--- src/rtl/gomoku_game_ctrl_if.sv ---
// Board-memory and win-checker bus between the game sequencer and its peripherals.
interface gomoku_game_ctrl_if;
    logic [5:0] mem_addr;
    logic       mem_wr_en;
    logic [1:0] mem_wr_data;
    logic [1:0] mem_rd_data;
    logic       chk_start;
    logic       chk_done;
    logic       chk_win;

    modport master (
        output mem_addr, mem_wr_en, mem_wr_data, chk_start,
        input  mem_rd_data, chk_done, chk_win
    );

    modport slave (
        input  mem_addr, mem_wr_en, mem_wr_data, chk_start,
        output mem_rd_data, chk_done, chk_win
    );
endinterface

--- src/rtl/gomoku_game_ctrl.sv ---
// Game-flow sequencer for the 8x8 gomoku board: clear sweep, move entry/validation,
// commit, win check, turn alternation and per-move countdown.
//
// state  | meaning
// OFF    | power switch off, nothing runs
// CLR    | writing 00 to every board cell, one per clk
// INPUT  | collecting x/y keys, countdown running
// RD     | board address of the cursor presented
// CHK    | read data sampled: occupied -> reject, empty -> commit
// WR     | move written, win checker started
// WINCHK | waiting for the win checker
// SWITCH | hand the turn to the other player
// OVER   | game finished, only reset/power-off leave
module gomoku_game_ctrl #(
    parameter int unsigned TIMEOUT_S = 15,
    parameter int unsigned CELLS     = 64
) (
    input  logic       clk,
    input  logic       rst_n,
    input  logic       i_sw_power,
    input  logic       i_btn_reset_p,
    input  logic       i_btn_ok_p,
    input  logic       i_key_valid_p,
    input  logic [3:0] i_key_code,
    input  logic       i_countdown_tick,
    gomoku_game_ctrl_if.master bus,
    output logic       o_memrst_done,
    output logic       o_cur_player,
    output logic [2:0] o_cursor_x,
    output logic [2:0] o_cursor_y,
    output logic       o_cursor_vx,
    output logic       o_cursor_vy,
    output logic [3:0] o_countdown,
    output logic       o_game_over,
    output logic [1:0] o_winner,
    output logic       o_flicker_rst_p,
    output logic       o_countdown_rst_p,
    output logic       o_buzz_ok_p,
    output logic       o_buzz_err_p,
    output logic       o_buzz_win_p
);
    localparam logic [5:0] LAST_ADDR = 6'(CELLS - 1);
    localparam logic [6:0] ALL_MOVES = 7'(CELLS);
    localparam logic [3:0] TMO       = 4'(TIMEOUT_S);

    typedef enum logic [3:0] {
        S_OFF, S_CLR, S_INPUT, S_RD, S_CHK, S_WR, S_WINCHK, S_SWITCH, S_OVER
    } state_t;

    state_t     r_state, w_state_nxt;
    logic [5:0] r_addr, w_addr_nxt;
    logic       r_wr_en, w_wr_en_nxt;
    logic [1:0] r_wr_data, w_wr_data_nxt;
    logic       r_chk_start, w_chk_start_nxt;
    logic       r_memrst_done, w_memrst_done_nxt;
    logic       r_player, w_player_nxt;
    logic [2:0] r_cx, w_cx_nxt, r_cy, w_cy_nxt;
    logic       r_vx, w_vx_nxt, r_vy, w_vy_nxt;
    logic [3:0] r_countdown, w_countdown_nxt;
    logic       r_game_over, w_game_over_nxt;
    logic [1:0] r_winner, w_winner_nxt;
    logic [6:0] r_moves, w_moves_nxt;
    logic       r_flicker_p, w_flicker_p_nxt;
    logic       r_cdrst_p, w_cdrst_p_nxt;
    logic       r_ok_p, w_ok_p_nxt;
    logic       r_err_p, w_err_p_nxt;
    logic       r_win_p, w_win_p_nxt;
    logic       w_start_clr;

    // Reset in OFF/CLR is ignored; OFF always proceeds to a fresh sweep once powered.
    assign w_start_clr = (r_state == S_OFF) ||
                         (i_btn_reset_p && (r_state != S_CLR));

    always_comb begin
        w_state_nxt       = r_state;
        w_addr_nxt        = r_addr;
        w_wr_en_nxt       = 1'b0;
        w_wr_data_nxt     = r_wr_data;
        w_chk_start_nxt   = 1'b0;
        w_memrst_done_nxt = r_memrst_done;
        w_player_nxt      = r_player;
        w_cx_nxt          = r_cx;
        w_cy_nxt          = r_cy;
        w_vx_nxt          = r_vx;
        w_vy_nxt          = r_vy;
        w_countdown_nxt   = r_countdown;
        w_game_over_nxt   = r_game_over;
        w_winner_nxt      = r_winner;
        w_moves_nxt       = r_moves;
        w_flicker_p_nxt   = 1'b0;
        w_cdrst_p_nxt     = 1'b0;
        w_ok_p_nxt        = 1'b0;
        w_err_p_nxt       = 1'b0;
        w_win_p_nxt       = 1'b0;

        if (!i_sw_power) begin
            w_state_nxt       = S_OFF;
            w_memrst_done_nxt = 1'b0;
        end else if (w_start_clr) begin
            w_state_nxt       = S_CLR;
            w_addr_nxt        = 6'd0;
            w_wr_en_nxt       = 1'b1;
            w_wr_data_nxt     = 2'b00;
            w_memrst_done_nxt = 1'b0;
            w_game_over_nxt   = 1'b0;
            w_winner_nxt      = 2'b00;
        end else begin
            unique case (r_state)
                S_CLR: begin
                    if (r_addr == LAST_ADDR) begin
                        w_state_nxt       = S_INPUT;
                        w_memrst_done_nxt = 1'b1;
                        w_player_nxt      = 1'b0;
                        w_moves_nxt       = 7'd0;
                        w_countdown_nxt   = TMO;
                        w_vx_nxt          = 1'b0;
                        w_vy_nxt          = 1'b0;
                        w_cdrst_p_nxt     = 1'b1;
                        w_flicker_p_nxt   = 1'b1;
                    end else begin
                        w_addr_nxt    = r_addr + 6'd1;
                        w_wr_en_nxt   = 1'b1;
                        w_wr_data_nxt = 2'b00;
                    end
                end
                S_INPUT: begin
                    if (i_btn_ok_p) begin
                        if (r_vx && r_vy) begin
                            w_state_nxt = S_RD;
                            w_addr_nxt  = {r_cy, r_cx};
                        end else begin
                            w_err_p_nxt = 1'b1;
                        end
                    end else if (i_countdown_tick) begin
                        if (r_countdown <= 4'd1) begin
                            w_err_p_nxt = 1'b1;
                            w_state_nxt = S_SWITCH;
                        end else begin
                            w_countdown_nxt = r_countdown - 4'd1;
                        end
                    end else if (i_key_valid_p) begin
                        if (i_key_code[3]) begin
                            w_cx_nxt = i_key_code[2:0];
                            w_vx_nxt = 1'b1;
                        end else begin
                            w_cy_nxt = i_key_code[2:0];
                            w_vy_nxt = 1'b1;
                        end
                    end
                end
                S_RD: w_state_nxt = S_CHK;
                S_CHK: begin
                    if (bus.mem_rd_data != 2'b00) begin
                        w_err_p_nxt = 1'b1;
                        w_vx_nxt    = 1'b0;
                        w_vy_nxt    = 1'b0;
                        w_state_nxt = S_INPUT;
                    end else begin
                        // Strobes are registered on entry so they are high for exactly the WR cycle.
                        w_state_nxt     = S_WR;
                        w_wr_en_nxt     = 1'b1;
                        w_wr_data_nxt   = r_player ? 2'b10 : 2'b01;
                        w_chk_start_nxt = 1'b1;
                        w_moves_nxt     = r_moves + 7'd1;
                    end
                end
                S_WR: w_state_nxt = S_WINCHK;
                S_WINCHK: begin
                    if (bus.chk_done) begin
                        if (bus.chk_win) begin
                            w_winner_nxt    = r_player ? 2'b10 : 2'b01;
                            w_game_over_nxt = 1'b1;
                            w_win_p_nxt     = 1'b1;
                            w_flicker_p_nxt = 1'b1;
                            w_state_nxt     = S_OVER;
                        end else if (r_moves == ALL_MOVES) begin
                            w_winner_nxt    = 2'b00;
                            w_game_over_nxt = 1'b1;
                            w_win_p_nxt     = 1'b1;
                            w_state_nxt     = S_OVER;
                        end else begin
                            w_ok_p_nxt  = 1'b1;
                            w_state_nxt = S_SWITCH;
                        end
                    end
                end
                S_SWITCH: begin
                    w_player_nxt    = ~r_player;
                    w_vx_nxt        = 1'b0;
                    w_vy_nxt        = 1'b0;
                    w_countdown_nxt = TMO;
                    w_cdrst_p_nxt   = 1'b1;
                    w_flicker_p_nxt = 1'b1;
                    w_state_nxt     = S_INPUT;
                end
                S_OVER: w_state_nxt = S_OVER;
                default: w_state_nxt = S_OFF;
            endcase
        end
    end

    always_ff @(posedge clk or negedge rst_n) begin
        if (!rst_n) begin
            r_state       <= S_OFF;
            r_addr        <= 6'd0;
            r_wr_en       <= 1'b0;
            r_wr_data     <= 2'b00;
            r_chk_start   <= 1'b0;
            r_memrst_done <= 1'b0;
            r_player      <= 1'b0;
            r_cx          <= 3'd0;
            r_cy          <= 3'd0;
            r_vx          <= 1'b0;
            r_vy          <= 1'b0;
            r_countdown   <= TMO;
            r_game_over   <= 1'b0;
            r_winner      <= 2'b00;
            r_moves       <= 7'd0;
            r_flicker_p   <= 1'b0;
            r_cdrst_p     <= 1'b0;
            r_ok_p        <= 1'b0;
            r_err_p       <= 1'b0;
            r_win_p       <= 1'b0;
        end else begin
            r_state       <= w_state_nxt;
            r_addr        <= w_addr_nxt;
            r_wr_en       <= w_wr_en_nxt;
            r_wr_data     <= w_wr_data_nxt;
            r_chk_start   <= w_chk_start_nxt;
            r_memrst_done <= w_memrst_done_nxt;
            r_player      <= w_player_nxt;
            r_cx          <= w_cx_nxt;
            r_cy          <= w_cy_nxt;
            r_vx          <= w_vx_nxt;
            r_vy          <= w_vy_nxt;
            r_countdown   <= w_countdown_nxt;
            r_game_over   <= w_game_over_nxt;
            r_winner      <= w_winner_nxt;
            r_moves       <= w_moves_nxt;
            r_flicker_p   <= w_flicker_p_nxt;
            r_cdrst_p     <= w_cdrst_p_nxt;
            r_ok_p        <= w_ok_p_nxt;
            r_err_p       <= w_err_p_nxt;
            r_win_p       <= w_win_p_nxt;
        end
    end

    assign bus.mem_addr      = r_addr;
    assign bus.mem_wr_en     = r_wr_en;
    assign bus.mem_wr_data   = r_wr_data;
    assign bus.chk_start     = r_chk_start;
    assign o_memrst_done     = r_memrst_done;
    assign o_cur_player      = r_player;
    assign o_cursor_x        = r_cx;
    assign o_cursor_y        = r_cy;
    assign o_cursor_vx       = r_vx;
    assign o_cursor_vy       = r_vy;
    assign o_countdown       = r_countdown;
    assign o_game_over       = r_game_over;
    assign o_winner          = r_winner;
    assign o_flicker_rst_p   = r_flicker_p;
    assign o_countdown_rst_p = r_cdrst_p;
    assign o_buzz_ok_p       = r_ok_p;
    assign o_buzz_err_p      = r_err_p;
    assign o_buzz_win_p      = r_win_p;
endmodule

--- src/flat_wrapper.sv ---
// flat-port wrapper written by rule: the top's interface ports become plain ports
module gomoku_game_ctrl_flat 
#(
    parameter int unsigned TIMEOUT_S = 15,
    parameter int unsigned CELLS     = 64
)
  (clk, rst_n, i_sw_power, i_btn_reset_p, i_btn_ok_p, i_key_valid_p, i_key_code, i_countdown_tick, o_memrst_done, o_cur_player, o_cursor_x, o_cursor_y, o_cursor_vx, o_cursor_vy, o_countdown, o_game_over, o_winner, o_flicker_rst_p, o_countdown_rst_p, o_buzz_ok_p, o_buzz_err_p, o_buzz_win_p, bus_mem_addr, bus_mem_wr_en, bus_mem_wr_data, bus_chk_start, bus_mem_rd_data, bus_chk_done, bus_chk_win);
  gomoku_game_ctrl_if bus_i ();
  input  logic clk;
  input  logic rst_n;
  input  logic i_sw_power;
  input  logic i_btn_reset_p;
  input  logic i_btn_ok_p;
  input  logic i_key_valid_p;
  input  logic [3:0] i_key_code;
  input  logic i_countdown_tick;
  output logic o_memrst_done;
  output logic o_cur_player;
  output logic [2:0] o_cursor_x;
  output logic [2:0] o_cursor_y;
  output logic o_cursor_vx;
  output logic o_cursor_vy;
  output logic [3:0] o_countdown;
  output logic o_game_over;
  output logic [1:0] o_winner;
  output logic o_flicker_rst_p;
  output logic o_countdown_rst_p;
  output logic o_buzz_ok_p;
  output logic o_buzz_err_p;
  output logic o_buzz_win_p;
  output wire logic [$bits(bus_i.mem_addr)-1:0] bus_mem_addr;
  output wire logic [$bits(bus_i.mem_wr_en)-1:0] bus_mem_wr_en;
  output wire logic [$bits(bus_i.mem_wr_data)-1:0] bus_mem_wr_data;
  output wire logic [$bits(bus_i.chk_start)-1:0] bus_chk_start;
  input wire logic [$bits(bus_i.mem_rd_data)-1:0] bus_mem_rd_data;
  input wire logic [$bits(bus_i.chk_done)-1:0] bus_chk_done;
  input wire logic [$bits(bus_i.chk_win)-1:0] bus_chk_win;
  assign bus_mem_addr = bus_i.mem_addr;
  assign bus_mem_wr_en = bus_i.mem_wr_en;
  assign bus_mem_wr_data = bus_i.mem_wr_data;
  assign bus_chk_start = bus_i.chk_start;
  assign bus_i.mem_rd_data = bus_mem_rd_data;
  assign bus_i.chk_done = bus_chk_done;
  assign bus_i.chk_win = bus_chk_win;
  gomoku_game_ctrl #(.TIMEOUT_S(TIMEOUT_S), .CELLS(CELLS)) u_core (.clk(clk), .rst_n(rst_n), .i_sw_power(i_sw_power), .i_btn_reset_p(i_btn_reset_p), .i_btn_ok_p(i_btn_ok_p), .i_key_valid_p(i_key_valid_p), .i_key_code(i_key_code), .i_countdown_tick(i_countdown_tick), .bus(bus_i), .o_memrst_done(o_memrst_done), .o_cur_player(o_cur_player), .o_cursor_x(o_cursor_x), .o_cursor_y(o_cursor_y), .o_cursor_vx(o_cursor_vx), .o_cursor_vy(o_cursor_vy), .o_countdown(o_countdown), .o_game_over(o_game_over), .o_winner(o_winner), .o_flicker_rst_p(o_flicker_rst_p), .o_countdown_rst_p(o_countdown_rst_p), .o_buzz_ok_p(o_buzz_ok_p), .o_buzz_err_p(o_buzz_err_p), .o_buzz_win_p(o_buzz_win_p));
endmodule
--- config.mk ---
export PLATFORM = ihp-sg13g2
export DESIGN_NAME = gomoku_game_ctrl_flat
export DESIGN_NICKNAME = d
export VERILOG_FILES = /design/src/rtl/gomoku_game_ctrl_if.sv /design/src/rtl/gomoku_game_ctrl.sv /design/src/flat_wrapper.sv
export SDC_FILE = /design/constraint.sdc
export NUM_CORES = 1
export LEC_CHECK = 0
export ABC_AREA = 1
export BUFFER_PORTS_ARGS = -buffer_cell sg13g2_buf_2
export CORE_UTILIZATION = 50
export CTS_BUF_LIST = sg13g2_buf_8
export DETAILED_ROUTE_END_ITERATION = 8
export PLACE_DENSITY = 0.83
export RECOVER_POWER = 50
export REMOVE_ABC_BUFFERS = 1
export SLEW_MARGIN = 20
export SYNTH_ARGS = -nofsm -noshare
export SYNTH_HDL_FRONTEND = slang
export SYNTH_SLANG_ARGS = --single-unit
--- constraint.sdc ---
create_clock -name clk -period 1.34 [get_ports clk]
set_clock_uncertainty 0.05 [all_clocks]
set_input_delay 0.268 -clock clk [delete_from_list [all_inputs] [get_ports clk]]
set_output_delay 0.268 -clock clk [all_outputs]
set_load 0.1 [all_outputs]
--- ihp-sg13g2_excerpts/config.mk ---
# Some lines of ihp-sg13g2/config.mk
# A value set with ?= is a default, which the design's own settings replace.
export DONT_USE_CELLS += \
sg13g2_lgcp_1 \
sg13g2_sighold \
sg13g2_slgcp_1 \
sg13g2_dfrbp_2
export CORE_MARGIN ?= 17.5
export PLACE_DENSITY ?= 0.65
export MIN_ROUTING_LAYER    ?= Metal2
export MAX_ROUTING_LAYER    ?= Metal5
--- ihp-sg13g2_excerpts/tech.lef ---
# Some lines of ihp-sg13g2/lef/sg13g2_tech.lef
LAYER Metal1
  TYPE ROUTING ;
  DIRECTION HORIZONTAL ;
  PITCH 0.42 ;
  WIDTH 0.16 ;
END Metal1
LAYER Metal2
  TYPE ROUTING ;
  DIRECTION VERTICAL ;
  PITCH 0.48 ;
  WIDTH 0.20 ;
END Metal2
LAYER Metal3
  TYPE ROUTING ;
  DIRECTION HORIZONTAL ;
  PITCH 0.42 ;
  WIDTH 0.20 ;
END Metal3
LAYER Metal4
  TYPE ROUTING ;
  DIRECTION VERTICAL ;
  PITCH 0.48 ;
  WIDTH 0.20 ;
END Metal4
LAYER Metal5
  TYPE ROUTING ;
  DIRECTION HORIZONTAL ;
  PITCH 0.42 ;
  WIDTH 0.20 ;
END Metal5
# Some lines of ihp-sg13g2/lef/sg13g2_stdcell.lef
SITE CoreSite
  CLASS CORE ;
  SIZE 0.48 BY 3.78 ;
END CoreSite
--- ihp-sg13g2_excerpts/setRC.tcl ---
# Some lines of ihp-sg13g2/setRC.tcl
# kohm/um and pF/um, for estimates until the routed wires are extracted.
set_layer_rc -layer Metal2 -resistance 2.53519E-03 -capacitance 1.69121E-04
set_layer_rc -layer Metal3 -resistance 1.54329E-03 -capacitance 1.82832E-04
set_layer_rc -layer Metal4 -resistance 6.31424E-04 -capacitance 1.66454E-04
set_layer_rc -layer Metal5 -resistance 6.84051E-04 -capacitance 8.57431E-05
set_wire_rc -signal -resistance 2.07259E-03 -capacitance 1.73072E-04
set_wire_rc -clock -resistance 2.48603E-03 -capacitance 1.44812E-04
--- ihp-sg13g2_excerpts/cells.lib ---
/* Parts of the Liberty data used for synthesis and timing (excerpt, values as in the source). It
   holds, for a selection of cell families, the type with the most instances after synthesis of run
   1. Some cells of the worst setup path after synthesis of run 1 are included. Some of that path's
   arcs have their delay table, with only the index points near the path's slews and loads. Of an
   arc's conditions, only those that set its delay on the path are kept. Further tables are
   examples, with their first few index points only. Everything else is left out. */
/* ihp-sg13g2/lib/sg13g2_stdcell_typ_1p20V_25C.lib */
library (sg13g2_stdcell_typ_1p20V_25C) {
  delay_model : table_lookup;
  capacitive_load_unit (1,pf);
  leakage_power_unit : "1pW";
  time_unit : "1ns";
  voltage_unit : "1V";
  input_threshold_pct_fall : 50;
  input_threshold_pct_rise : 50;
  nom_temperature : 25;
  nom_voltage : 1.2;
  output_threshold_pct_fall : 50;
  output_threshold_pct_rise : 50;
  slew_lower_threshold_pct_fall : 20;
  slew_lower_threshold_pct_rise : 20;
  slew_upper_threshold_pct_fall : 80;
  slew_upper_threshold_pct_rise : 80;
  operating_conditions (sg13g2_stdcell_typ_1p20V_25C) {
    process : 1;
    temperature : 25;
    voltage : 1.2;
  }
  lu_table_template (TIMING_DELAY_7x7ds1) {
    variable_1 : input_net_transition;
    variable_2 : total_output_net_capacitance;
  }
  power_lut_template (passive_POWER_7x1ds1) {
    variable_1 : input_transition_time;
  }
  cell (sg13g2_dfrbpq_1) {
    area : 48.9888;
    cell_leakage_power : 510.516;
    pin (Q) {
      direction : "output";
      function : "IQ";
      timing () {
        related_pin : "CLK";
        timing_sense : non_unate;
        timing_type : rising_edge;
        cell_rise (TIMING_DELAY_7x7ds1) {
          index_1 ("0.0186, 0.0966");
          index_2 ("0.108, 0.18");
          values ( \
            "0.456284, 0.655461", \
            "0.494267, 0.693571" \
          );
        }
      }
    }
    pin (CLK) {
      direction : "input";
      capacitance : 0.00276968;
      internal_power () {
        rise_power (passive_POWER_7x1ds1) {
          index_1 ("0.0186, 0.0966, 0.174");
          values ( \
            "0.0110468, 0.0106605, 0.0106869" \
          );
        }
      }
    }
    pin (D) {
      direction : "input";
      capacitance : 0.00141962;
    }
    pin (RESET_B) {
      direction : "input";
      capacitance : 0.00508666;
    }
    ff (IQ,IQN) {
      clear : "RESET_B'";
      clocked_on : "CLK";
      next_state : "D";
    }
  }
  cell (sg13g2_inv_1) {
    area : 5.4432;
    cell_leakage_power : 63.0032;
    pin (Y) {
      direction : "output";
      function : "!(A)";
    }
    pin (A) {
      direction : "input";
      capacitance : 0.00286745;
    }
  }
  cell (sg13g2_nand2_1) {
    area : 7.2576;
    cell_leakage_power : 81.2456;
    pin (Y) {
      direction : "output";
      function : "!(A*B)";
      timing () {
        related_pin : "A";
        timing_sense : negative_unate;
        timing_type : combinational;
        cell_rise (TIMING_DELAY_7x7ds1) {
          index_1 ("0.174, 0.3294, 0.6408");
          index_2 ("0.001, 0.0234");
          values ( \
            "0.0541793, 0.163308", \
            "0.0673349, 0.215685", \
            "0.0822709, 0.29173" \
          );
        }
        cell_fall (TIMING_DELAY_7x7ds1) {
          index_1 ("0.0966, 0.174, 0.3294");
          index_2 ("0.001, 0.0234");
          values ( \
            "0.0529312, 0.165599", \
            "0.0657727, 0.201198", \
            "0.083334, 0.257155" \
          );
        }
      }
      timing () {
        related_pin : "B";
        timing_sense : negative_unate;
        timing_type : combinational;
        cell_fall (TIMING_DELAY_7x7ds1) {
          index_1 ("0.174, 0.3294, 0.6408, 1.263");
          index_2 ("0.001, 0.0234");
          values ( \
            "0.0739712, 0.196359", \
            "0.0923331, 0.247586", \
            "0.116725, 0.327295", \
            "0.151386, 0.445147" \
          );
        }
      }
    }
    pin (A) {
      direction : "input";
      capacitance : 0.00288593;
    }
    pin (B) {
      direction : "input";
      capacitance : 0.00297812;
    }
  }
  cell (sg13g2_nand2_2) {
    area : 10.8864;
    pin (Y) {
      direction : "output";
      function : "!(A*B)";
      timing () {
        related_pin : "A";
        timing_sense : negative_unate;
        timing_type : combinational;
        cell_fall (TIMING_DELAY_7x7ds1) {
          index_1 ("0.0186, 0.0966");
          index_2 ("0.001, 0.0468");
          values ( \
            "0.027759, 0.128487", \
            "0.0486642, 0.169885" \
          );
        }
      }
    }
    pin (A) {
      direction : "input";
      capacitance : 0.00559162;
    }
    pin (B) {
      direction : "input";
      capacitance : 0.00571313;
    }
  }
  cell (sg13g2_nor3_2) {
    area : 16.3296;
    pin (Y) {
      direction : "output";
      function : "!(A+B+C)";
      timing () {
        related_pin : "C";
        timing_sense : negative_unate;
        timing_type : combinational;
        cell_rise (TIMING_DELAY_7x7ds1) {
          index_1 ("0.0966, 0.174");
          index_2 ("0.001, 0.0468");
          values ( \
            "0.0695274, 0.282839", \
            "0.0837911, 0.313448" \
          );
        }
      }
    }
    pin (A) {
      direction : "input";
      capacitance : 0.00575969;
    }
    pin (B) {
      direction : "input";
      capacitance : 0.0057518;
    }
    pin (C) {
      direction : "input";
      capacitance : 0.00557185;
    }
  }
  cell (sg13g2_o21ai_1) {
    area : 9.072;
    pin (Y) {
      direction : "output";
      function : "!((A1+A2)*B1)";
      timing () {
        related_pin : "B1";
        timing_sense : negative_unate;
        timing_type : combinational;
        when : "(!A1 * A2)";
        cell_rise (TIMING_DELAY_7x7ds1) {
          index_1 ("0.0186, 0.0966");
          index_2 ("0.001, 0.0234");
          values ( \
            "0.0262113, 0.103863", \
            "0.049992, 0.147256" \
          );
        }
      }
    }
    pin (A1) {
      direction : "input";
      capacitance : 0.00337155;
    }
    pin (A2) {
      direction : "input";
      capacitance : 0.0033406;
    }
    pin (B1) {
      direction : "input";
      capacitance : 0.00320963;
    }
  }
}
## After elaboration in Yosys (flattened, before gate mapping)

Index checks and enable logic that the tools add are counted.

| cells by class | value |
|---|---|
| equal/unequal tests | 32 |
| add/sub/neg operators | 3 |
| multiplexer cells | 94 |
| order comparisons | 1 |
| reductions and logical operators | 26 |
| bitwise logic cells | 5 |

Operators with widths:

| operator | number |
|---|---|
| 2-to-1 mux 4 bit | 14 |
| 2-to-1 mux 1 bit | 52 |
| case mux 4 bit (8 select lines) | 1 |
| 2-to-1 mux 6 bit | 4 |
| AND reduction 7 bit | 3 |
| 2-to-1 mux 2 bit | 9 |
| AND reduction 9 bit | 2 |
| equality test 4 x 3 -> 1 bit (second input constant) | 4 |
| inequality test 2 bit (second input constant) | 8 |
| AND reduction 5 bit | 3 |
| 2-to-1 mux 7 bit | 2 |
| case mux 7 bit (2 select lines) | 1 |
| case mux 4 bit (3 select lines) | 1 |
| case mux 6 bit (2 select lines) | 1 |
| AND reduction 4 bit | 3 |
| nonzero test 3 bit | 4 |
| inequality test 5 x 3 -> 1 bit (second input constant) | 2 |
| nonzero test 2 bit | 5 |
| inequality test 3 x 1 -> 1 bit (second input constant) | 3 |
| inequality test 3 x 2 -> 1 bit (second input constant) | 3 |
| equality test 4 x 2 -> 1 bit (second input constant) | 2 |
| case mux 1 bit (2 select lines) | 4 |
| case mux 1 bit (4 select lines) | 2 |
| adder 7 x 1 -> 7 bit (second input constant) | 1 |
| other kinds (21) | 27 |

| word-level totals | value |
|---|---|
| flip-flop bits (word level) | 43 |
| input bits | 15 |
| word-level logic and storage cells | 181 |
| output and inout port bits | 32 |

## Depth between registers and ports, before layout

Gate-level depths: netlist of run 1.

| depth | value |
|---|---|
| depth after elaboration | 7 |
| depth in mapped cells | 10 |
| gate-level depth less buffers | 10 |

## Worst setup path after synthesis of run 1

No wires, ideal clock.

| timing | value |
|---|---|
| path kind | register -> register |
| start point | reg u_core.r_addr[1] (netlist: u_core.bus.mem_addr[1]) |
| end point | reg u_core.r_countdown[3] (netlist: u_core.o_countdown[3]) |
| path slack | -0.201 ns |
| buffers on the path | 0 |
| data required time | 1.153 ns |
| clock period less this slack | 1.541 ns |
| library setup time | 0.137 ns |
| cell stages (with the launch flop) | 9 |
| arrival time | 1.354 ns |
| path through | dfrbpq_1 > nand2_1 > nor3_2 > nand3_1 > nand2_1 > nand2_2 > nor2b_1 > nand2_1 > o21ai_1 |

| on the way | value |
|---|---|
| word-level cells in the longest chain between the ends | 3 |

RTL lines:

| element | line | RTL |
|---|---|---|
| from (decl) | gomoku_game_ctrl.sv:51 | `logic [5:0] r_addr, w_addr_nxt;` |
| from (signal assigned) | gomoku_game_ctrl.sv:226 | `r_addr <= w_addr_nxt;` |
| equality test 6 bit | gomoku_game_ctrl.sv:110 | `if (r_addr == LAST_ADDR) begin` |
| inequality test 2 x 1 -> 1 bit (no line) | - |  |
| AND reduction 7 bit (no line) | - |  |
| to (signal assigned) | gomoku_game_ctrl.sv:236 | `r_countdown <= w_countdown_nxt;` |
| to (decl) | gomoku_game_ctrl.sv:59 | `logic [3:0] r_countdown, w_countdown_nxt;` |

Every way passes these cells.
A chain may end at the register's enable or synchronous reset.

## Worst setup path in the final report of run 1

| timing | value |
|---|---|
| start point | reg u_core.r_state[0] |
| end point | reg u_core.r_countdown[3] (netlist: u_core.o_countdown[3]) |

| on the way | value |
|---|---|
| word-level cells in the longest chain between the ends | 5 |
| elaborated cells between the ends (all ways) | 15 |
| those cells by class | eq/ne (8); mux (1); bitwise (1); reduce/logical (5) |

RTL lines:

| element | line | RTL |
|---|---|---|
| from (decl) | gomoku_game_ctrl.sv:50 | `state_t r_state, w_state_nxt;` |
| from (signal assigned) | gomoku_game_ctrl.sv:225 | `r_state <= w_state_nxt;` |
| inequality test 4 x 1 -> 1 bit | gomoku_game_ctrl.sv:72 | `(i_btn_reset_p && (r_state != S_CLR));` |
| logical AND 1 bit | gomoku_game_ctrl.sv:72 |  |
| logical OR 1 bit | gomoku_game_ctrl.sv:71 | `assign w_start_clr = (r_state == S_OFF) \|\|` |
| NOT 1 bit (no line) | - |  |
| AND reduction 7 bit (no line) | - |  |

Parallel ways exist; a longest one is shown, timed or not.

## The excerpt's cells in the synthesized netlist of run 1

Cells by type:

| library cell | number | area (µm²) |
|---|---|---|
| nand2_1 | 88 | 638.7 |
| dfrbpq_1 | 43 | 2106.5 |
| inv_1 | 38 | 206.8 |
| o21ai_1 | 23 | 208.7 |
| nand2_2 | 6 | 65.3 |
| nor3_2 | 1 | 16.3 |
| other types (18) | 119 | 1072.2 |
| total | 318 | 4314.6 |

## Slew, load and delay along the worst setup path after synthesis of run 1

No wires, ideal clock.

| launch | value |
|---|---|
| path kind | register -> register |
| clock arrival at the launching flip-flop | 0.0000 ns |

Arc by arc:

| library cell | pins | transitions | input slew (ns) | load (pF) | arc delay (ns) | arrival at the output (ns) |
|---|---|---|---|---|---|---|
| dfrbpq_1 | CLK -> Q | rise -> rise | 0.0000 | 0.1142 | 0.4645 | 0.4645 |
| nand2_1 | B -> Y | rise -> fall | 0.4674 | 0.0082 | 0.1613 | 0.6258 |
| nor3_2 | C -> Y | fall -> rise | 0.1278 | 0.0168 | 0.1510 | 0.7768 |
| nand3_1 | A -> Y | rise -> fall | 0.1520 | 0.0116 | 0.1570 | 0.9338 |
| nand2_1 | A -> Y | fall -> rise | 0.1760 | 0.0119 | 0.1076 | 1.0414 |
| nand2_2 | A -> Y | rise -> fall | 0.0860 | 0.0147 | 0.0812 | 1.1226 |
| nor2b_1 | A -> Y | fall -> rise | 0.0657 | 0.0129 | 0.1237 | 1.2463 |
| nand2_1 | A -> Y | rise -> fall | 0.1288 | 0.0031 | 0.0698 | 1.3162 |
| o21ai_1 | B1 -> Y | fall -> rise | 0.0503 | 0.0014 | 0.0374 | 1.3536 |

| at the end point | value |
|---|---|
| arrival time | 1.3536 ns |
| data required time | 1.1527 ns |
| path slack | -0.2009 ns |

==> metrics.md, run 1 <==
| Metric | Value |
|---|---|
| Drt drc | `0` |
| Tap cell count | `0` |
| Clock Latency Late Sink | `between 150 and 200 ps` |
| Most used flip-flop cell after synthesis | `dfrbpq_1` |
| Number of diodes | `0` |
| Commonest cells in the netlist | `nand2_1 (88), dfrbpq_1 (43), inv_1 (38), nor2_1 (29), o21ai_1 (23)` |
| GRT Total Usage | `a little over 7%` |
| Initial antenna violation count | `0` |
| Mapped Avg Cell Area | `~14 um2` |
| Largest net degree at the start of global routing | `9` |
| Synth area leader | `dfrbpq_1` |
| Grt ovf | `0` |
| Final core area utilization | `62.6%` |
| Num CTS Buffers | `9` |
| Layout Nets | `420` |
| Crit path cell chain | `inv_1 -> nor2_2 -> nand2_2 -> nand2_2 -> nand2_2 -> inv_2 -> nand2_2 -> buf_4 -> nor2b_2 -> nand2_1 -> o21ai_1` |
| Area Overhead vs Synth | `21.3%` |
| Seq/Total Area, Yosys | `48.8%` |
| Pre-CTS setup slack | `-18.1 ps` |
| Net Sw Power | `approximately 0.0017 W` |
| Port Buffers | `46` |
| Clock root buffer | `buf_8` |
| Clock power share | `17.6%` |
| Switching Fraction | `between 30% and 40%` |
| Metal2 wire length | `4360 um` |
| Final Hold Viols | `0` |
| Cell variety after synth | `24` |
| Final setup viols | `0` |
| WP data arrival | `between 1000 and 1500 ps` |
| Register bit count reported by yosys | `43` |
| H-tree levels | `3` |
| Required time worst endpoint | `1330 ps` |
| First-pass GRT wire length | `between 10000 and 15000 um` |
| Total of max-cap violations | `0` |
| IO Pins | `47` |
| Top post-synthesis cells by area | `dfrbpq_1 (49%), nand2_1 (15%), nor2_1 (4.9%)` |
| TritonCTS Sinks | `43` |
| Detailed placement HPWL | `approximately 6700 um` |
| Initial DRT Pass Iterations | `4` |
| Cell Int Power | `roughly 0.003 W` |
| Count leader, synth | `nand2_1` |
| Die Wd | `between 100 and 150 um` |
| Antenna viol nets, final | `0` |
| Slew Viols, Final | `0` |
| GPL Wtd Cong | `between 0.5 and 0.6` |
| CTS tree | `done` |
| Core Rows | `24` |
| Outcome | `complete, no violations` |
| Final min period | `1310 ps` |
| Post-Syn Instances | `between 300 and 400` |
| Total core area | `roughly 8400 um2` |
| Crit path max fanout | `6` |
| Metal4 WL | `about 460 um` |
| Die Area | `16400 um2` |
| Sequential power share | `between 40 and 50%` |
| Max-fanout violation count | `0` |
| Hold Path Class | `register to register` |
| Pwr Density | `about 910 nW/um2` |
| Mapped Area | `approximately 4300 um2` |
| Min setup slack post-route | `between 30 and 40 ps` |
| DRT iter0 DRCs | `about 160` |
| Worst path slowest cell | `dfrbpq_2` |
| Routed WL | `just under 9000 um` |
| Setup crit start kind | `register` |
| Maximum clock insertion buffer count | `2` |
| Final TNS setup | `0 ps` |
| LEAKAGE | `between 200 and 250 nW` |
| Fin crit share | `97.7%` |
| Worst IR Drop VDD | `about 7000 uV` |
| Vias/cell | `approximately 5.8` |
| Vias | `about 2400` |
| Synth Warn # | `1` |
| Clk pin slew, worst setup/hold paths | `30 ps` |
| DIE HEIGHT | `approximately 130 um` |
| Critical path type | `register to register` |
| WL Metal3 | `4070 um` |
| Max Fclk | `between 0.7 and 0.8 GHz` |
| CP peak stage delay | `about 220 ps` |
| Vias in the first global route | `2316` |
| Worst-margin pin slew | `around 430 ps` |
| CTS Hold Bufs | `0` |
| Initial Utilization | `51.6%` |
| Most Frequent Cell on Critical Path | `nand2_2` |
| Critical Path End Type | `register` |
| Ratio of cells with drive above 1 in the final layout | `between 10% and 20%` |
| Logic gate share of total power | `37.2%` |
| Yosys top cell area share | `approximately 50%` |
| Rel. slew slack | `slightly above 80%` |
| Drt wl/cell | `roughly 22 um` |
[critical path: cells and delay by family, from the launching register on]
kind                   cells  cell delay [ps]
AO/OA/AOI/OAI              1               50
buffers and inverters      3              240
flip-flops                 1              220
AND/OR/NAND/NOR            7              630
[sequential cells by signal, indices dropped and copies added, names as in the netlist]
register                  count
u_core.r_moves                7
u_core.bus.chk_start          1
u_core.o_game_over            1
u_core.o_countdown            4
u_core.o_winner               2
u_core.o_memrst_done          1
u_core.bus.mem_wr_data        2
u_core.bus.mem_addr           6
u_core.o_cursor_vy            1
u_core.r_state                4
u_core.o_countdown_rst_p      1
u_core.o_cursor_vx            1
u_core.o_buzz_ok_p            1
u_core.o_buzz_win_p           1
u_core.o_buzz_err_p           1
u_core.bus.mem_wr_en          1
u_core.o_cur_player           1
u_core.o_cursor_x             3
u_core.o_cursor_y             3
u_core.o_flicker_rst_p        1
[final cells by class]
type                            count  area [um2]
Inverter                           39         218
Multi-Input combinational cell    233        1990
Clock buffer                        9         212
Fill cell                         468        3130
Timing Repair Buffer               79         671
Clock inverter                      5        27.2
Sequential cell                    43        2110
[layout by cell type (no fill, tap or decap)]
cell,instances
dfrbpq_1,40
a22oi_1,2
nand2b_1,5
and2_1,1
a21o_1,1
nor3_1,21
nor3_2,1
dfrbpq_2,3
xor2_1,2
a21oi_1,19
o21ai_1,23
buf_4,3
nand2_2,7
nor2_1,25
nand3_1,16
nor2b_2,1
a21oi_2,2
buf_2,33
inv_1,41
or2_1,2
nor2_2,5
buf_1,42
nor2b_1,6
nand2_1,87
nand4_1,5
buf_8,10
inv_2,3
xnor2_1,2
[layer usage]
| layer | GRT usage (%) | share of wire [%] |
|---|---|---|
| Metal5 | 0 | 0.46 |
| Metal4 | 0.0879 | 5.1 |
| Metal3 | 12.3 | 46 |
| Metal2 | 16.8 | 49 |
[logic make-up (layout without fill, tap and decap cells)]
group	Yosys count	count (layout)	synth area share, %
AND/OR/NAND/NOR	182	182	34.0
AO/OA/AOI/OAI	47	47	10.3
flip-flops	43	43	48.8
buffers and inverters	42	132	5.51
XOR/XNOR	4	4	1.35
[timing repair]
item                                    4_1_cts  5_1_grt
pin swaps                                     0        4
endpoints found under the setup margin        2       33
gates resized for setup                       1       14
setup buffers                                 0       10
[power groups by stage]
stage | registers [W] | logic [W] | clock network [W]
floorplan | 0.00252 | 0.000839 | 0
global placement | 0.00215 | 0.00163 | 0
detailed placement | 0.00216 | 0.00165 | 0
CTS | 0.00214 | 0.00166 | 0.000855
global route | 0.00217 | 0.00190 | 0.000907
finish | 0.00215 | 0.00177 | 0.000839
[worst paths after layout]
| path | from | to | slack, ps | cells past startpoint |
|---|---|---|---|---|
| max | u_core.r_state[0] | u_core.o_countdown[3] | 30 | 11 |
| min | u_core.bus.mem_wr_data[0] | u_core.bus.mem_wr_data[0] | 230 | 2 |
| max reg2reg | u_core.r_state[0] | u_core.o_countdown[3] | 30 | 11 |
| min reg2reg | u_core.bus.mem_wr_data[0] | u_core.bus.mem_wr_data[0] | 230 | 2 |
| max in group asynchronous | rst_n | u_core.o_winner[1] | 560 | 2 |
| min in group asynchronous | rst_n | u_core.o_buzz_win_p | 390 | 1 |
[stage by stage]
stage | instances | hold slack, ps | power [W] | cell area (um2)
after floorplan | 315 | 226 | 0.00336 | 4290
after global placement | 384 | 230 | 0.00378 | 4890
after detailed placement | 384 | 231 | 0.00381 | 4890
after CTS | 398 | 229 | 0.00466 | 5130
after global routing | 408 | 224 | 0.00498 | 5230
final | 408 | 234 | 0.00476 | 5230
(Power assumes the default switching activity.)
==> run 2, diff against run 1 <==
Settings changed: CORE_ASPECT_RATIO from default to 0.5, REMOVE_ABC_BUFFERS 1 to default.
==> run 2 against run 1 <==
Compared with the run above:
- setup slack improved by 26 ps
- critical endpoint unchanged
- routed wire length rose by 2.0%
- cell count rose by 2.0%
- worst hold slack got worse by 0.72 ps
- maximum frequency rose by 2.0%
- die area rose by 2.4%
- combinational power barely moved
- register-to-register slack improved by 30 ps
- cell area rose by 1.3%
- power rose by 1.1%
- non-clock buffer count rose by 6
==> metrics.md, run 2 (synthesis gave the netlist of run 1 again) <==
| Metric | Value |
|---|---|
| Tap cell count | `0 (unchanged)` |
| Net Sw Power | `0.00178 W (+1.5%)` |
| Largest net degree at the start of global routing | `9 (unchanged)` |
| WHS Path Cells | `3 (+1)` |
| Required time worst endpoint | `1330 ps (about the same)` |
| Commonest non-fill, non-tap cell in the layout | `nand2_1` |
| WP data arrival | `1270 ps (-30 ps)` |
| Crit path max fanout | `5 (-1)` |
| IO Pins | `47 (unchanged)` |
| Placed cells | `387 (+0.78%)` |
| Hold path startpoint | `i_key_code[1]` |
| Metal2 GRT Util | `21.4% (+4.6 points)` |
| Largest Register | `u_core.r_moves` |
| Layout Nets | `426 (+1.4%)` |
| Worst-margin pin slew | `428 ps (+0.820 ps)` |
| Pwr Density | `908 nW/um2 (-0.14%)` |
| Drt drc | `0 (unchanged)` |
| Drt wl/cell | `21.9 um (about the same)` |
| Initial Utilization | `51.2% (-0.37 points)` |
| Total of max-cap violations | `0 (unchanged)` |
| GPL Wtd Cong | `0.489 (-6.0%)` |
| Most frequent cells in the layout | `nand2_1 (85), buf_1 (48), inv_1 (43)` |
| Hold Path Class | `input port to register` |
| Number of diodes | `0 (unchanged)` |
| Cell Int Power | `0.00304 W (+0.95%)` |
| Final setup viols | `0 (unchanged)` |
| Critical path type | `register to register` |
| Die Wd | `166 um (+30%)` |
| First-pass GRT wire length | `14900 um (+13%)` |
| Switching Fraction | `36.9% (+0.12 points)` |
| Worst IR Drop VDD | `12500 uV (+78%)` |
| Clock Latency Late Sink | `170 ps (about the same)` |
| GRT Total Usage | `7.81% (+0.62 points)` |
| Vias in the first global route | `2369 (+2.3%)` |
| LEAKAGE | `222 nW (+2.4%)` |
| Logic gate share of total power | `37.1% (about the same)` |
| Rel. slew slack | `82.9% (about the same)` |
| Clk pin slew, worst setup/hold paths | `30 ps (about the same)` |
| Antenna viol nets, final | `0 (unchanged)` |
| Synth Net Count | `between 300 and 400` |
| Max-fanout violation count | `0 (unchanged)` |
| Maximum clock insertion buffer count | `2 (unchanged)` |
| Grt ovf | `0 (unchanged)` |
| Initial DRT Pass Iterations | `5 (+1)` |
| Metal3 Track Usage GR | `11.5% (-0.81 points)` |
| Vias/cell | `6.01 (+3.5%)` |
| Num CTS Buffers | `9 (unchanged)` |
| Depth of the most critical reg-to-reg path | `10 (-1)` |
| Final Hold Viols | `0 (unchanged)` |
| Area Overhead vs Synth | `22.8%` |
| Core Rows | `17 (-29%)` |
| Clock root buffer | `buf_8` |
| Routed WL | `9110 um (+2.0%)` |
| Setup crit start kind | `register` |
| Total core area | `8420 um2 (+0.72%)` |
| Critical Path End Type | `register` |
| Die Area | `16800 um2 (+2.4%)` |
| Ratio of cells with drive above 1 in the final layout | `18.3% (+1.6 points)` |
| Layer with the highest usage | `Metal2` |
| DIE HEIGHT | `101 um (-21%)` |
| Outcome | `complete, no violations` |
| Slew Viols, Final | `0 (unchanged)` |
| TritonCTS Sinks | `43 (unchanged)` |
| Critical R2R Capture | `u_core.o_countdown[3]` |
| Worst R2R Setup Slack | `60 ps (+30 ps)` |
| CTS Hold Bufs | `0 (unchanged)` |
| H-tree levels | `3 (unchanged)` |
| Vias | `2499 (+5.5%)` |
| Worst Hold End | `u_core.o_cursor_y[1]` |
| DRT iter0 DRCs | `167 (+2.5%)` |
| Layout Cells excl Fill | `416 (+2.0%)` |
| Initial antenna violation count | `0 (unchanged)` |
| Clock power share | `17.8% (+0.2 points)` |
| Sequential power share | `45.1% (about the same)` |
| Final min period | `1280 ps (-26.2 ps)` |
| Fin crit share | `95.7% (-2.0 points)` |
| Global Route Metal4 Usage | `0% (-0.088 points)` |
| CTS tree | `done` |
| Detailed placement HPWL | `6930 um (+3.7%)` |
| Reg2reg start | `u_core.r_state[3]` |
| Max reg flops | `7 (unchanged)` |
| Port Buffers | `46 (unchanged)` |
| Max Fclk | `0.780 GHz (+2.0%)` |
| Final core area utilization | `62.9% (+0.35 points)` |
## run 2: cell count changes in the layout (fill, tap and decap cells not counted), sizes merged
cell	change
inv	+2
buf	+6
## run 2: per-stage QoR
step	cell area, um2	setup WS (ps)	power (W)	hold slack, ps	setup TNS [ps]
global placement	4920	19.8	0.00377	228	0
finish	5300	57.6	0.00481	233	0
detailed placement	4920	-9.87	0.00382	237	-17.5
CTS	5180	2.44	0.00469	229	0
global route	5300	-24.2	0.00505	228	-50.7
floorplan	4330	27.2	0.00339	226	0
## run 2: area by class of cell
type	instances	area, um2
Timing Repair Buffer	85	699
Multi-Input combinational cell	233	2010
Fill cell	439	3120
Inverter	39	221
Clock inverter	7	38.1
Sequential cell	43	2120
Clock buffer	9	212
## run 2: critical path: stages (launching register included)
cell and delay, ps:
dfrbpq_1 190, nor2_2 130, nand2_2 120, nand2_2 80, nand2_2 100, inv_4 50
nand2_2 90, buf_1 100, nor2b_2 90, nand2_1 70, o21ai_1 60
## run 2: layer usage
metal   wire [um]  up-vias
Metal4        478        3
Metal1          -     1255
Metal3       3870      113
Metal5          9        -
Metal2       4750     1128
## run 2: how the worst max path moves through the flow
stage                           startpoint               endpoint  slack, ps  cells after the start
floorplan           u_core.bus.mem_addr[1]      u_core.r_moves[2]         30                      8
global placement         u_core.r_state[1]  u_core.o_countdown[2]         20                      9
detailed placement       u_core.r_state[1]  u_core.o_countdown[3]        -10                      9
CTS                      u_core.r_state[0]      u_core.r_moves[4]          2                     10
global route             u_core.r_state[3]      u_core.r_state[0]        -20                     10
finish                   u_core.r_state[3]  u_core.o_countdown[3]         60                     10
## run 2: timing repair
item,4_1_cts,5_1_grt
pin swaps,1,6
setup endpoints to repair,8,30
setup buffers,1,13
gates resized for setup,2,17
## run 2: power groups by stage
stage	registers, W	logic, W	clock network, W
global placement	0.00216	0.00161	0
finish	0.00217	0.00179	0.000855
CTS	0.00216	0.00166	0.000863
detailed placement	0.00218	0.00164	0
global route	0.00219	0.00193	0.000929
floorplan	0.00253	0.000859	0
==> run 3, diff against run 2 <==
Settings changed: ABC_AREA 1 to default, GPL_TIMING_DRIVEN from default to 0.
==> run 3 against run 2 <==
Compared with the run above:
- the flow now finishes with violations (setup timing)
- cell count decreased by 1.9%
- via count is 13% higher
- combinational power grew 30%
- power up 11%
- die area rose by 1.4%
- largest cell class is now multi-input gates
- highest routed layer unchanged
==> metrics.md, run 3 <==
| Metric | Value |
|---|---|
| Filler instances | `362 (-18%)` |
| Slew Viols, Final | `0 (unchanged)` |
| Worst path slowest cell | `dfrbpq_2` |
| RSZ-0062 raised after global routing | `yes` |
| Largest Register | `u_core.r_moves` |
| Layout Nets | `418 (-1.9%)` |
| Top post-synthesis cells by area | `dfrbpq_1 (48%), o21ai_1 (7.4%), mux2_1 (4.5%)` |
| IO Pins | `47 (unchanged)` |
| Worst R2R Setup Slack | `-90 ps (-150 ps)` |
| Failing checks | `setup timing` |
| Antenna viol nets, final | `0 (unchanged)` |
| Total core area | `8480 um2 (+0.73%)` |
| Die Wd | `168 um (+0.76%)` |
| Total of max-cap violations | `0 (unchanged)` |
| Crit path cell chain | `or3_1 -> buf_8 -> a221oi_1 -> buf_4 -> o21ai_1 -> buf_4 -> o21ai_1 -> o21ai_1` |
| Worst-margin pin slew | `429 ps (+1.30 ps)` |
| Clock root buffer | `buf_8` |
| Vias | `2834 (+13%)` |
| Outcome | `finished with violations` |
| Register bit count reported by yosys | `43 (unchanged)` |
| Critical path type | `register to register` |
| Ratio of cells with drive above 1 in the final layout | `25.7% (+7.5 points)` |
| Hold path startpoint | `i_key_code[1]` |
| Critical R2R Capture | `u_core.o_countdown[0]` |
| Mapped Area | `4400 um2 (+1.9%)` |
| Rel. slew slack | `82.9% (about the same)` |
| Area Overhead vs Synth | `33.0%` |
| Die Area | `17000 um2 (+1.4%)` |
| Reg2reg start | `u_core.r_state[3]` |
| Synth Warn # | `1 (unchanged)` |
| Clk pin slew, worst setup/hold paths | `30 ps (about the same)` |
| Most Frequent Cell on Critical Path | `o21ai_1` |
| DIE HEIGHT | `101 um (+0.63%)` |
| Maximum clock insertion buffer count | `2 (unchanged)` |
| Hold Path Class | `input port to register` |
| Post-Syn Instances | `282 (-11%)` |
| Required time worst endpoint | `1340 ps (about the same)` |
| TritonCTS Sinks | `43 (unchanged)` |
| Commonest cells in the netlist | `dfrbpq_1 (43), o21ai_1 (36), nor2_1 (26), inv_1 (19)` |
| Final TNS setup | `-580 ps (-580 ps)` |
| Post-placement cell area | `4940 um2 (+0.41%)` |
| Core Rows | `17 (unchanged)` |
| Fin crit share | `107% (+11 points)` |
| FF/Latch Area | `2120 um2 (+0.26%)` |
| Max reg flops | `7 (unchanged)` |
| WP buf/inv | `3 (+1)` |
| WP data arrival | `1430 ps (+160 ps)` |
| Initial DRT Pass Iterations | `4 (-1)` |
| Most used flip-flop cell after synthesis | `dfrbpq_1` |
| Drt wl/cell | `29.9 um (+37%)` |
| Final min period | `1430 ps (+148 ps)` |
| Commonest non-fill, non-tap cell in the layout | `buf_1` |
| Max-fanout violation count | `0 (unchanged)` |
| First-pass GRT wire length | `16700 um (+12%)` |
| Area of the multi-input gates | `2200 um2 (+9.2%)` |
| Critical Path End Type | `register` |
| Pwr Density | `909 nW/um2 (+0.16%)` |
| Port Buffers | `46 (unchanged)` |
| Initial antenna violation count | `0 (unchanged)` |
| GRT Total Usage | `8.48% (+0.67 points)` |
| Tap cell count | `0 (unchanged)` |
| Number of diodes | `0 (unchanged)` |
| Cell variety after synth | `29 (+21%)` |
| Final Hold Viols | `0 (unchanged)` |
| Final setup viols | `24 (+24)` |
| Grt ovf | `0 (unchanged)` |
| Mapped Avg Cell Area | `15.6 um2 (+15%)` |
| Detailed placement HPWL | `7480 um (+7.9%)` |
| DRT iter0 DRCs | `312 (+87%)` |
| Hold WS | `247 ps (+14.0 ps)` |
| Clock Latency Late Sink | `170 ps (about the same)` |
| LEAKAGE | `214 nW (-3.8%)` |
| Worst IR Drop VDD | `9610 uV (-23%)` |
| Cell area after layout | `5850 um2 (+10%)` |
| WHS Path Cells | `2 (-1)` |
| Largest net degree at the start of global routing | `9 (unchanged)` |
| Vias in the first global route | `2459 (+3.8%)` |
| Worst Hold End | `u_core.o_cursor_x[1]` |
| Depth of the most critical reg-to-reg path | `8 (-2)` |
| Min setup slack post-route | `-90.2 ps (-148 ps)` |
| CTS tree | `done` |
| Initial Utilization | `51.9% (+0.61 points)` |
| H-tree levels | `3 (unchanged)` |
| CP peak stage delay | `200 ps (about the same)` |
| Max Fclk | `0.699 GHz (-10%)` |
| Count leader, synth | `dfrbpq_1` |
| CTS Hold Bufs | `0 (unchanged)` |
| Setup crit start kind | `register` |
| Vias/cell | `6.95 (+16%)` |
| Synth Net Count | `297 (-11%)` |
| CP top delay family | `compound AO/OA/AOI/OAI gates` |
| Synth area leader | `dfrbpq_1` |
| Drt drc | `0 (unchanged)` |
| GPL Wtd Cong | `0.521 (+6.5%)` |
| Yosys top cell area share | `47.9% (-0.92 points)` |
| Most frequent cells in the layout | `buf_1 (60), buf_2 (47), o21ai_1 (36)` |
| Seq/Total Area, Yosys | `47.9% (-0.92 points)` |
| Crit path max fanout | `8 (+3)` |
| Routed WL | `12200 um (+34%)` |
| Num CTS Buffers | `9 (unchanged)` |
[run 3: cell types whose count changed after synthesis, moves of 6 or more]
| cell | before | now |
|---|---|---|
| and2_1 | 1 | 8 |
| and3_1 | 0 | 8 |
| inv_1 | 38 | 19 |
| mux2_1 | 0 | 11 |
| nand2_1 | 88 | 13 |
| nand2_2 | 6 | 0 |
| o21ai_1 | 23 | 36 |
[run 3: per-stage QoR]
| stage | setup slack [ps] | cells | total power (W) | util (%) |
|---|---|---|---|---|
| finish | -90.2 | 408 | 0.00532 | 68.9 |
| global route | -156 | 408 | 0.00552 | 68.9 |
| CTS | 2.04 | 377 | 0.00491 | 64.5 |
| detailed placement | -420 | 341 | 0.00392 | 58.2 |
| global placement | -184 | 328 | 0.00383 | 57.1 |
| floorplan | -152 | 282 | 0.00348 | - |
[run 3: routing by layer]
metal / routed length, um / vias up / global-route usage, %
Metal1: - / 1282 / -
Metal2: 5830 / 1302 / 22.6
Metal3: 4760 / 241 / 11.9
Metal4: 1530 / 9 / 0.805
Metal5: 74 / - / 0
[run 3: area by class of cell]
type / count / share of cell area, %
buffer: 9 / 2.30
multi-input combinational: 208 / 37.5
timing repair buffer: 113 / 17.8
inverter: 19 / 1.77
sequential: 43 / 36.3
clock inverter: 7 / 0.652
clock buffer: 9 / 3.63
[run 3: worst max-delay path by stage]
| stage | endpoint | cells after the start | slack, ps | from |
|---|---|---|---|---|
| floorplan | u_core.o_countdown[3] | 5 | -150 | u_core.bus.mem_addr[0] |
| global placement | u_core.o_countdown[3] | 5 | -180 | u_core.bus.mem_addr[0] |
| detailed placement | u_core.o_countdown[0] | 8 | -420 | u_core.r_state[1] |
| CTS | u_core.r_moves[3] | 8 | 2 | u_core.r_state[3] |
| global route | u_core.o_countdown[0] | 8 | -160 | u_core.r_state[3] |
| finish | u_core.o_countdown[0] | 8 | -90 | u_core.r_state[3] |
[run 3: logic make-up after synthesis]
| kind of cell | count (synthesis) | synth area share, % |
|---|---|---|
| AND/OR/NAND/NOR | 124 | 26.2 |
| AO/OA/AOI/OAI | 71 | 16.0 |
| XOR/XNOR | 2 | 0.660 |
| flip-flops | 43 | 47.9 |
| buffers and inverters | 31 | 4.74 |
| multiplexers | 11 | 4.54 |
[run 3: what timing repair did]
| item | in CTS | in global routing |
|---|---|---|
| pin swaps | 17 | 36 |
| gates resized for setup | 26 | 25 |
| endpoints found under the setup margin | 42 | 35 |
| setup buffers | 22 | 34 |
[run 3: report_power, final]
| part | total (W) | switching (W) | internal [W] |
|---|---|---|---|
| combinational | 0.00233 | 0.00151 | 0.000814 |
| clock | 0.000858 | 0.000349 | 0.000509 |
| sequential | 0.00213 | 0.000112 | 0.00202 |
